==> src/rtl/down_timer.sv <==
// down_timer: N-bit loadable down-counter with start/stop/pause,
// optional auto-reload and a single-cycle terminal-count strobe.
// Q counts L, L-1, ..., 0; the cycle spent at 0 in RUN is the terminal
// cycle (tc), so one period is L+1 cycles.
module down_timer #(
  parameter int N = 4
) (
  input  logic         clk,
  input  logic         n_reset,
  input  logic         load,
  input  logic [N-1:0] load_val,
  input  logic         start,
  input  logic         stop,
  input  logic         auto_reload,
  output logic [N-1:0] Q,
  output logic         busy,
  output logic         tc
);

  typedef enum logic [1:0] {
    IDLE  = 2'd0,
    RUN   = 2'd1,
    PAUSE = 2'd2
  } state_t;

  state_t       state;
  logic [N-1:0] r_current;
  logic [N-1:0] r_reload;

  // Count value as seen by an IDLE start, including a same-cycle load.
  logic [N-1:0] q_eff;
  logic         at_zero;

  assign q_eff   = load ? load_val : r_current;
  assign at_zero = (r_current == '0);

  // State, count and reload registers; stop in RUN outranks both the
  // decrement and terminal handling.
  always_ff @(posedge clk or negedge n_reset) begin
    if (!n_reset) begin
      state     <= IDLE;
      r_current <= '0;
      r_reload  <= '0;
    end else begin
      if (load) r_reload <= load_val;
      case (state)
        IDLE: begin
          if (load) r_current <= load_val;
          if (start && (q_eff != '0)) state <= RUN;
        end
        RUN: begin
          if (stop) begin
            state <= PAUSE;
          end else if (!at_zero) begin
            r_current <= r_current - N'(1);
          end else if (auto_reload && (r_reload != '0)) begin
            // r_reload here is the pre-load value: a load in this cycle
            // only takes effect at the following reload.
            r_current <= r_reload;
          end else begin
            state <= IDLE;
          end
        end
        PAUSE: begin
          if (load) r_current <= load_val;
          if (stop)       state <= IDLE;
          else if (start) state <= RUN;
        end
        default: state <= IDLE;
      endcase
    end
  end

  assign Q    = r_current;
  assign busy = (state == RUN);
  // Combinational only through stop; everything else is registered.
  assign tc   = (state == RUN) && at_zero && !stop;

endmodule

==> config.mk <==
export PLATFORM = asap7
export DESIGN_NAME = down_timer
export DESIGN_NICKNAME = d
export VERILOG_FILES = /design/src/rtl/down_timer.sv
export SDC_FILE = /design/constraint.sdc
export NUM_CORES = 1
export LEC_CHECK = 0
export BUFFER_PORTS_ARGS = -buffer_cell BUFx2_ASAP7_75t_R
export CAP_MARGIN = 20
export CELL_PAD_IN_SITES_DETAIL_PLACEMENT = 1
export CELL_PAD_IN_SITES_GLOBAL_PLACEMENT = 1
export CORE_ASPECT_RATIO = 1.1
export CORE_MARGIN = 1
export CORE_UTILIZATION = 45
export CORNER = TC
export DETAILED_ROUTE_END_ITERATION = 8
export PLACE_DENSITY_LB_ADDON = 0.1
export SETUP_SLACK_MARGIN = 15.0
export SLEW_MARGIN = 20
export SYNTH_ARGS = -nofsm -noshare
export SYNTH_HDL_FRONTEND = slang
export SYNTH_SLANG_ARGS = --single-unit
==> constraint.sdc <==
# times in ps, capacitances in fF
create_clock -name clk -period 312 [get_ports clk]
set_input_delay 62.4 -clock clk [delete_from_list [all_inputs] [get_ports clk]]
set_output_delay 62.4 -clock clk [all_outputs]
set_load 10 [all_outputs]
==> results of run 1 <==
==> cell families (layout without fill, tap and decap cells) <==
group                     after synthesis  after routing  synth area share, %
other                                   1             10                0.447
buffers and inverters                  15             40                 7.90
xor gates and xnor gates                1              1                 1.64
and+or+nand+nor                        25             25                 25.2
AOI/OAI and AO/OA                      23             23                 26.1
DFF                                    10             10                 38.7
==> stage by stage <==
step	setup WS (ps)	area (um^2)	util (%)
floorplan	17.5	10.2	-
global placement	44.7	12.4	61.6
detailed placement	39.3	12.4	61.6
CTS	16.6	12.9	64.1
global route	14.6	13.3	66.0
finish	19.8	13.3	66.0
==> synth_stat cells <==
cell         instances  area (um^2)
OA211x2              3        0.350
BUFx3                2        0.175
AND5x1               1        0.117
INVx1               12        0.525
AO21x1               5        0.437
AO22x2               2        0.292
NOR2x1               1       0.0875
OR2x2                1       0.0875
XNOR2x2              1        0.160
AND4x2               2        0.233
DFFASRHQNx1         10         3.79
OA21x2               3        0.306
NOR2x2               1        0.146
OR3x1                1       0.0875
NAND2x1              8        0.700
AND4x1               3        0.306
TIEHIx1              1       0.0437
AND3x1               4        0.350
AND2x2               1       0.0875
OR4x1                1        0.102
OAI21x1              5        0.583
NOR3x1               1        0.160
AO32x1               5        0.583
INVx3                1       0.0729
==> per-layer routing <==
layer	part of all wire (%)	up-vias	wire length [um]	GRT usage, %
M7	0	-	0	0
M6	0	0	0	0
M5	3.2	0	8	2.82
M4	11	13	27	2.55
M3	50	65	123	13.1
M2	36	490	89	15.6
M1	-	325	-	-
==> cell type report <==
cell class	instances	share of cell area, %
multi-input cells	49	39.2
flip-flops and latches	10	28.6
repair buffers	23	13.9
well taps	34	7.48
inverters	13	4.62
tie cells	10	3.30
clock buffers	4	2.97
==> critical path, delay by kind of cell, from the launching register on <==
kind                   cells  cell delay (ps)
DFF                        1               71
buffers and inverters      3               64
and+or+nand+nor            2               52
==> sequential cells by signal (all words and copies together) (netlist names) <==
register / count
Q: 4
r_reload: 4
state: 2
==> power by group <==
| group | internal [mW] | switching [mW] | total [mW] |
|---|---|---|---|
| Combinational | 0.0744 | 0.101 | 0.176 |
| Clock | 0.0205 | 0.0135 | 0.0340 |
| Sequential | 0.0497 | 0.0116 | 0.0613 |
| Total | 0.145 | 0.126 | 0.271 |
==> what timing repair did <==
action                                  4_1_cts  5_1_grt
setup buffers                                 1        4
gates resized for setup                       2        1
endpoints found under the setup margin        1        1
gates cloned                                  0        0
==> worst min path at each step <==
stage                        endpoint  slack [ps]  depth (start not counted)
after global placement    r_reload[3]          61                          1
after detailed placement  r_reload[3]          62                          1
after floorplan                  Q[0]          41                          0
final                     r_reload[2]          16                          1
after global routing         state[1]          16                          1
after CTS                 r_reload[2]          17                          1
==> summary.txt, run 1 <==
CTS
  • Clk buf depth: 2
  • CTS buffer count: 3
  • Root buf cell: BUFx2
  • CTS tree: done
  • Clock sinks: 10
  • Reg clk slew, reported paths: ~21 ps
  • Hold_buf cts: 0
  • Htree depth: 1
  • Clock Latency Late Sink: 40 ps

Global route
  • Total grt overflow: 0
  • GRT Overall Usage: 6.94%
  • First-pass GRT wire length: between 300 and 400 um
  • Vias in the first global route: just over 800
  • Largest net degree at the start of global routing: 12

Die
  • Starting Density: about 49%
  • Row count: 17
  • Total die area: 44.4 um^2
  • Ports: 16
  • Die span in y: 6.89 um
  • Core area: 20.1 um^2
  • Die W: 6.45 um

Critical path
  • Worst R2R Start: Q[3]
  • CP max FO: 5
  • Crit path capture: tc
  • Worst EP arrival: 230 ps
  • Setup Crit Path Kind: reg2out
  • Reg2Reg Setup Slack: 80 ps
  • CP startpoint: state[0]
  • Nature of the critical path endpoint: output port
  • Worst-case reg-to-reg path depth: 4
  • Slowest cell on the critical path: DFFASRHQNx1
  • Worst stage delay on the critical path: 71 ps
  • Reg-to-reg endpoint: Q[1]
  • Critical Path Source Type: flip-flop
  • Worst path required time: 250 ps
  • CP Cell Sequence: INVx3 -> NAND2x1 -> INVx2 -> AND3x2 -> BUFx4f

Placement
  • Port buffer count: 15
  • Placed Cells: 134
  • GP Congestion: slightly below 0.5
  • DP Wirelength: 183 um

Timing
  • Final slew viol count: 0
  • Final setup vio count: 0
  • Final Cycle Share: 93.7%
  • Worst rel slew slack: 84.0%
  • Clock Skews: 3.12 ps
  • Hold_ws: 16.4 ps
  • RSZ-0062 raised after global routing: no
  • Fmax: 3.42 GHz
  • Fin Setup TNS: 0 ps
  • Hold Vio Cnt, Final: 0
  • Actual slew at the worst max-slew pin: 51.2 ps
  • Period minus WS final: 292 ps

Logic synthesis
  • Cells after Synth: 75
  • Seq/Total Area, Yosys: 38.7%
  • Mapped Area: 9.78 um^2
  • Yosys reg bits: 10
  • Unique cell type count in the Yosys netlist: 24
  • Synth Area per Inst: approximately 0.13 um^2
  • Synth Warn #: 1

Routing
  • Vias post-DR: about 890
  • Post-route ant nets: 0
  • Routed WL: ~250 um
  • WL/cell: ~1.7 um
  • DR DRC count: 0
  • First-pass DRT Iterations: 2
  • DR iter-0 viols: 30
  • DR vias/cell: 6.24

Finish
  • Commonest cells after routing, fill and taps aside: 17 x BUFx2, 11 x INVx1, 10 x DFFASRHQNx1, 10 x TIEHIx1
  • Area grow syn2layout: 35.5%
  • Commonest non-fill, non-tap cell in the layout: BUFx2
  • Antenna fix cells: 0
  • Share of layout cells above drive strength 1: 40.4%
  • Fillers: 173
  • Finished Layout Cells: 143
  • Multi-input logic area: 5.19 um^2
  • Layout Nets: 120
  • Sequential Area: 3.79 um^2

Hold path
  • Worst Hold Class: in2async

Outcome
  • Outcome: finished clean

Flow run
  • Max Cap Viol: 0

Power
  • Total chip power: 0.271 mW
  • Maximum resistive drop on vdd: 6240 uV
  • PD cells: 20400 nW/um^2
  • Leak: between 8 and 9 nW
(Power assumes the default switching activity.)
==> run 2, diff against run 1 <==
- ABC_AREA: default -> 1
- CORE_UTILIZATION: 45 -> 46
==> summary.txt, run 2 <==
Placement
  • DP Wirelength: 186 um (was 183 um)
  • Placed Area: 13.6 um^2 (was 12.4 um^2)
  • GP Congestion: 0.484 (was 0.490)
  • Placement Setup Slack: 48.5 ps (was 39.3 ps)
  • Port buffer count: 15 (unchanged)
  • Placed Cells: 145 (was 134)

Critical path
  • Setup Crit Path Kind: reg2out (unchanged)
  • Nature of the critical path endpoint: output port (unchanged)
  • Reg2Reg Setup Slack: 59 ps (was 80 ps)
  • Worst-case reg-to-reg path depth: 6 (was 4)
  • Worst R2R Start: Q[0] (was Q[3])
  • Worst EP arrival: 228 ps (was 230 ps)
  • Reg-to-reg endpoint: Q[0] (was Q[1])
  • Critical Path Source Type: flip-flop (unchanged)
  • Worst path required time: 250 ps (about the same)
  • CP max FO: 5 (unchanged)

Logic synthesis
  • Yosys reg bits: 10 (unchanged)
  • Top area cells in the synthesized netlist: DFFASRHQNx1 34%, NAND2x1 14%, OAI21x1 13% (was DFFASRHQNx1 39%, NAND2x1 7.2%, AO32x1 6.0%)
  • Unique cell type count in the Yosys netlist: 23 (was 24)
  • Post-synth top flop: DFFASRHQNx1 (unchanged)
  • Most common cell in the netlist: NAND2x1 (was INVx1)
  • Mapped Area: 11.3 um^2 (was 9.78 um^2)
  • Cells after Synth: 87 (was 75)
  • Share of the synthesized area in the top cell type: 33.6% (was 38.7%)
  • Seq/Total Area, Yosys: 33.6% (was 38.7%)
  • Synth Area per Inst: 0.130 um^2 (about the same)
  • Async SR Flop Fraction: 100% (unchanged)
  • Post-synth top area cell: DFFASRHQNx1 (unchanged)
  • Top post-synthesis cells by count: 18 x NAND2x1, 13 x OAI21x1, 10 x DFFASRHQNx1, 9 x INVx1, 7 x NOR2x1 (was 12 x INVx1, 10 x DFFASRHQNx1, 8 x NAND2x1)
  • Synth Warn #: 1 (unchanged)

Die
  • Total die area: 48.3 um^2 (was 44.4 um^2)
  • Die span in y: 7.19 um (was 6.89 um)
  • Die W: 6.72 um (was 6.45 um)
  • Core area: 22.6 um^2 (was 20.1 um^2)
  • Starting Density: 49.9% (was 48.7%)
  • Ports: 16 (unchanged)
  • Row count: 18 (was 17)

Global route
  • GRT Overall Usage: 7.04% (was 6.94%)
  • First-pass GRT wire length: 404 um (was 394 um)
  • Largest net degree at the start of global routing: 13 (was 12)
  • Vias in the first global route: 884 (was 831)
  • Total grt overflow: 0 (unchanged)

Power
  • Leak: 9.38 nW (was 8.80 nW)
  • PD cells: 21200 nW/um^2 (was 20400 nW/um^2)
  • Maximum resistive drop on vdd: 5710 uV (was 6240 uV)
  • Total chip power: 0.313 mW (was 0.271 mW)

CTS
  • CTS buffer count: 3 (unchanged)
  • CTS tree: done (unchanged)
  • Clock Latency Late Sink: 41 ps (was 40 ps)
  • Clock sinks: 10 (unchanged)
  • Clk buf depth: 2 (unchanged)
  • Hold_buf cts: 0 (unchanged)
  • Reg clk slew, reported paths: 22 ps (was 21 ps)
  • Htree depth: 1 (unchanged)
  • Root buf cell: BUFx2 (unchanged)

Timing
  • Final setup vio count: 0 (unchanged)
  • Fmax: 3.45 GHz (was 3.42 GHz)
  • RSZ-0062 raised after global routing: no (unchanged)
  • Hold_ws: 16.3 ps (was 16.4 ps)
  • Worst rel slew slack: 77.9% (was 84.0%)
  • Final slew viol count: 0 (unchanged)
  • Final Cycle Share: 92.9% (was 93.7%)
  • Clock Skews: 3.12 ps (about the same)
  • Hold Vio Cnt, Final: 0 (unchanged)
  • Fin Setup TNS: 0 ps (unchanged)
  • Fin worst setup slack: 22.1 ps (was 19.8 ps)
  • Period minus WS final: 290 ps (was 292 ps)
  • Actual slew at the worst max-slew pin: 70.8 ps (was 51.2 ps)

Routing
  • Vias post-DR: 890 (was 893)
  • M3 wire length: 135 um (was 123 um)
  • DR vias/cell: 5.67 (was 6.24)
  • Top Layer Used: M5 (unchanged)
  • M4 routed WL: 23 um (was 27 um)
  • WL/cell: 1.61 um (was 1.73 um)
  • Post-route ant nets: 0 (unchanged)
  • DR iter-0 viols: 16 (was 30)
  • Routed WL: 253 um (was 248 um)
  • First-pass DRT Iterations: 2 (unchanged)
  • DR DRC count: 0 (unchanged)
  • DRT M2 WL: 87 um (was 89 um)

Finish
  • Share of the core filled with cells: 65.4% (was 66.0%)
  • Finished Layout Cells: 157 (was 143)
  • Layout Nets: 132 (was 120)
  • Area grow syn2layout: 30.9% (was 35.5%)
  • Fillers: 198 (was 173)
  • Share of layout cells above drive strength 1: 33.9% (was 40.4%)
  • Final Cell Area: 14.8 um^2 (was 13.3 um^2)
  • Antenna fix cells: 0 (unchanged)
  • Commonest non-fill, non-tap cell in the layout: NAND2x1 (was BUFx2)
  • Commonest cells after routing, fill and taps aside: 18 x NAND2x1, 17 x BUFx2, 13 x OAI21x1 (was 17 x BUFx2, 11 x INVx1, 10 x DFFASRHQNx1, 10 x TIEHIx1)
  • Multi-input logic area: 6.68 um^2 (was 5.19 um^2)
  • Sequential Area: 3.79 um^2 (unchanged)

Hold path
  • Worst Hold Class: in2async (unchanged)

Flow run
  • Max Cap Viol: 0 (unchanged)

Outcome
  • Outcome: finished clean (unchanged)
run 2: worst max path at each step:
stage | startpoint | cells past startpoint | slack, ps | end
3_3_place_gp | Q[0] | 5 | 51 | tc
3_5_place_dp | Q[0] | 5 | 48 | tc
2_1_floorplan | Q[2] | 4 | 56 | tc
5_1_grt | Q[2] | 5 | 14 | tc
6_report | Q[2] | 5 | 22 | tc
4_1_cts | state[1] | 5 | 16 | tc
run 2: per-layer routing:
metal  GRT usage [%]  vias to the layer above
M4              3.25                       11
M7                 0                        -
M1                 -                      340
M5              2.53                        0
M2              14.5                      488
M6                 0                        0
M3              14.0                       51
run 2: final cells by class:
type | instances | area share (%)
Tie cell | 10 | 2.96
Tap cell | 36 | 7.11
Timing Repair Buffer | 23 | 12.3
Inverter | 12 | 4.05
Clock buffer | 4 | 2.67
Multi-Input combinational cell | 62 | 45.3
Sequential cell | 10 | 25.7
run 2: timing repair:
action | CTS | global route
pin swaps | 0 | 2
gates resized for setup | 1 | 1
setup endpoints to repair | 1 | 1
setup buffers | 2 | 6
run 2: worst max-delay path, cell delays in order (launching register included):
cell         delay [ps]
DFFASRHQNx1          77
INVx3                25
NOR2x2               19
NAND2x1              20
NOR2x1               14
BUFx3                30
run 2: power breakdown:
group,switching [mW],total [mW],internal (mW)
logic,0.137,0.212,0.0749
registers,0.0162,0.0671,0.0508
clock network,0.0141,0.0346,0.0205
total,0.167,0.313,0.146
run 2: kinds of logic (layout without fill, tap and decap cells):
| kind of cell | Yosys count | in the layout | share of synthesized area (%) |
|---|---|---|---|
| flip-flops | 10 | 10 | 33.6 |
| AO/OA/AOI/OAI | 27 | 27 | 27.9 |
| other | 1 | 10 | 0.388 |
| buffers and inverters | 14 | 39 | 7.24 |
| AND/OR/NAND/NOR | 35 | 35 | 30.8 |
==> run 3, diff against run 2 <==
- CORE_UTILIZATION: 46 -> 39
- clock period: 312 -> 240 ps (I/O delays scaled with it)
==> summary.txt, run 3 (same netlist as run 2, synthesis figures left out) <==
Critical path
  • Reg-to-reg endpoint: Q[0] (unchanged)
  • Worst R2R Start: Q[0] (unchanged)
  • Reg2Reg Setup Slack: 6 ps (was 59 ps)
  • CP max FO: 3 (was 5)
  • Worst path required time: 192 ps (was 250 ps)
  • Setup Crit Path Kind: reg2out (unchanged)
  • Worst-case reg-to-reg path depth: 8 (was 6)
  • Nature of the critical path endpoint: output port (unchanged)
  • CP startpoint: Q[0] (was Q[2])
  • Critical Path Source Type: flip-flop (unchanged)
  • Worst EP arrival: 211 ps (was 228 ps)

Global route
  • Vias in the first global route: 946 (was 884)
  • GRT Overall Usage: 6.73% (was 7.04%)
  • Total grt overflow: 0 (unchanged)
  • First-pass GRT wire length: 449 um (was 404 um)
  • Largest net degree at the start of global routing: 13 (unchanged)

CTS
  • Root buf cell: BUFx2 (unchanged)
  • CTS tree: done (unchanged)
  • Clk buf depth: 2 (unchanged)
  • Reg clk slew, reported paths: 21 ps (was 22 ps)
  • CTS buffer count: 3 (unchanged)
  • Htree depth: 1 (unchanged)
  • Clock sinks: 10 (unchanged)
  • Clock Latency Late Sink: 41 ps (about the same)

Hold path
  • Worst Hold Class: in2async (unchanged)

Routing
  • DR DRC count: 0 (unchanged)
  • M3 wire length: 159 um (was 135 um)
  • DR vias/cell: 5.19 (was 5.67)
  • First-pass DRT Iterations: 2 (unchanged)
  • Vias post-DR: 955 (was 890)
  • WL/cell: 1.58 um (was 1.61 um)
  • DR iter-0 viols: 6 (was 16)
  • Routed WL: 291 um (was 253 um)
  • DRT M2 WL: 98 um (was 87 um)
  • Post-route ant nets: 0 (unchanged)
  • M4 routed WL: 21 um (was 23 um)

Timing
  • Clock Skews: 2.60 ps (was 3.12 ps)
  • Fin worst setup slack: -18.7 ps (was 22.1 ps)
  • Fin Setup TNS: -18.7 ps (was 0 ps)
  • Hold Vio Cnt, Final: 0 (unchanged)
  • Fmax: 3.87 GHz
  • Final setup vio count: 1 (was 0)
  • Hold_ws: 18.4 ps (was 16.3 ps)
  • Worst rel slew slack: 79.8% (was 77.9%)
  • Final Cycle Share: 108%
  • Period minus WS final: 259 ps
  • RSZ-0062 raised after global routing: yes (was no)
  • Final slew viol count: 0 (unchanged)
  • Actual slew at the worst max-slew pin: 64.6 ps (was 70.8 ps)

Die
  • Core area: 27.4 um^2 (was 22.6 um^2)
  • Total die area: 54.4 um^2 (was 48.3 um^2)
  • Die W: 7.13 um (was 6.72 um)
  • Starting Density: 41.1% (was 49.9%)
  • Ports: 16 (unchanged)
  • Die span in y: 7.64 um (was 7.19 um)
  • Row count: 20 (was 18)

Finish
  • Share of layout cells above drive strength 1: 47.9% (was 33.9%)
  • Layout Nets: 155 (was 132)
  • Commonest cells after routing, fill and taps aside: 28 x BUFx3, 17 x NAND2x1, 13 x OAI21x1, 13 x BUFx2 (was 18 x NAND2x1, 17 x BUFx2, 13 x OAI21x1)
  • Commonest non-fill, non-tap cell in the layout: BUFx3 (was NAND2x1)
  • Fillers: 216 (was 198)
  • Finished Layout Cells: 184 (was 157)
  • Area grow syn2layout: 57.1% (was 30.9%)
  • Antenna fix cells: 0 (unchanged)
  • Share of the core filled with cells: 64.6% (was 65.4%)

Placement
  • Placement Setup Slack: 3.59 ps (was 48.5 ps)
  • DP Wirelength: 203 um (was 186 um)
  • Placed Cells: 159 (was 145)
  • GP Congestion: 0.489 (was 0.484)
  • Port buffer count: 15 (unchanged)

Outcome
  • Failing checks: negative setup slack
  • Outcome: complete, but fails checks (was finished clean)

Power
  • Leak: 13.7 nW (was 9.38 nW)
  • Maximum resistive drop on vdd: 11300 uV (was 5710 uV)
  • PD cells: 29200 nW/um^2 (was 21200 nW/um^2)

Flow run
  • Max Cap Viol: 0 (unchanged)
[run 3: worst max path at each step]
stage / end / slack, ps / cells past startpoint
2_1_floorplan: Q[0] / -0.6 / 7
3_3_place_gp: tc / 7 / 5
3_5_place_dp: tc / 4 / 5
4_1_cts: tc / -28 / 5
5_1_grt: tc / -28 / 5
6_report: tc / -19 / 5
[run 3: layout make-up]
type | instances | area, um^2 | share of cell area [%]
multi-input cells | 62 | 6.79 | 38.4
flip-flops and latches | 10 | 3.79 | 21.4
tie cells | 10 | 0.437 | 2.47
clock buffers | 4 | 0.394 | 2.22
inverters | 12 | 0.685 | 3.87
repair buffers | 46 | 4.43 | 25.0
well taps | 40 | 1.17 | 6.59
[run 3: report_power, final]
group | internal, mW | switching [mW] | total [mW]
Combinational | 0.178 | 0.211 | 0.389
Clock | 0.0266 | 0.0182 | 0.0448
Sequential | 0.0661 | 0.0164 | 0.0824
Total | 0.270 | 0.246 | 0.516
[run 3: worst max-delay path, stage by stage, from the launching register on]
cell and delay [ps]:
DFFASRHQNx1 75, NAND2x2 26, NOR2x2 16, NAND2x2 16, NOR2x2 11, BUFx6f 24
[run 3: what timing repair did]
item | 4_1_cts | 5_1_grt
pin swaps | 5 | 12
gates resized for setup | 22 | 5
endpoints found under the hold margin | 0 | 1
setup endpoints to repair | 9 | 11
hold buffers | 0 | 1
setup buffers | 12 | 9
[run 3: through the flow]
step | instance area, um^2 | power [mW]
floorplan | 11.8 | 0.307
global placement | 14.7 | 0.366
detailed placement | 14.7 | 0.368
CTS | 16.8 | 0.480
global route | 17.7 | 0.534
finish | 17.7 | 0.516
[run 3: per-layer routing]
| layer | up-vias | track usage, % | part of all wire (%) |
|---|---|---|---|
| M7 | - | 0 | 0 |
| M5 | 0 | 2.97 | 3.8 |
| M4 | 14 | 2.62 | 7.2 |
| M6 | 0 | 0 | 0 |
| M3 | 43 | 14.5 | 55 |
| M2 | 512 | 12.5 | 34 |
| M1 | 386 | - | - |
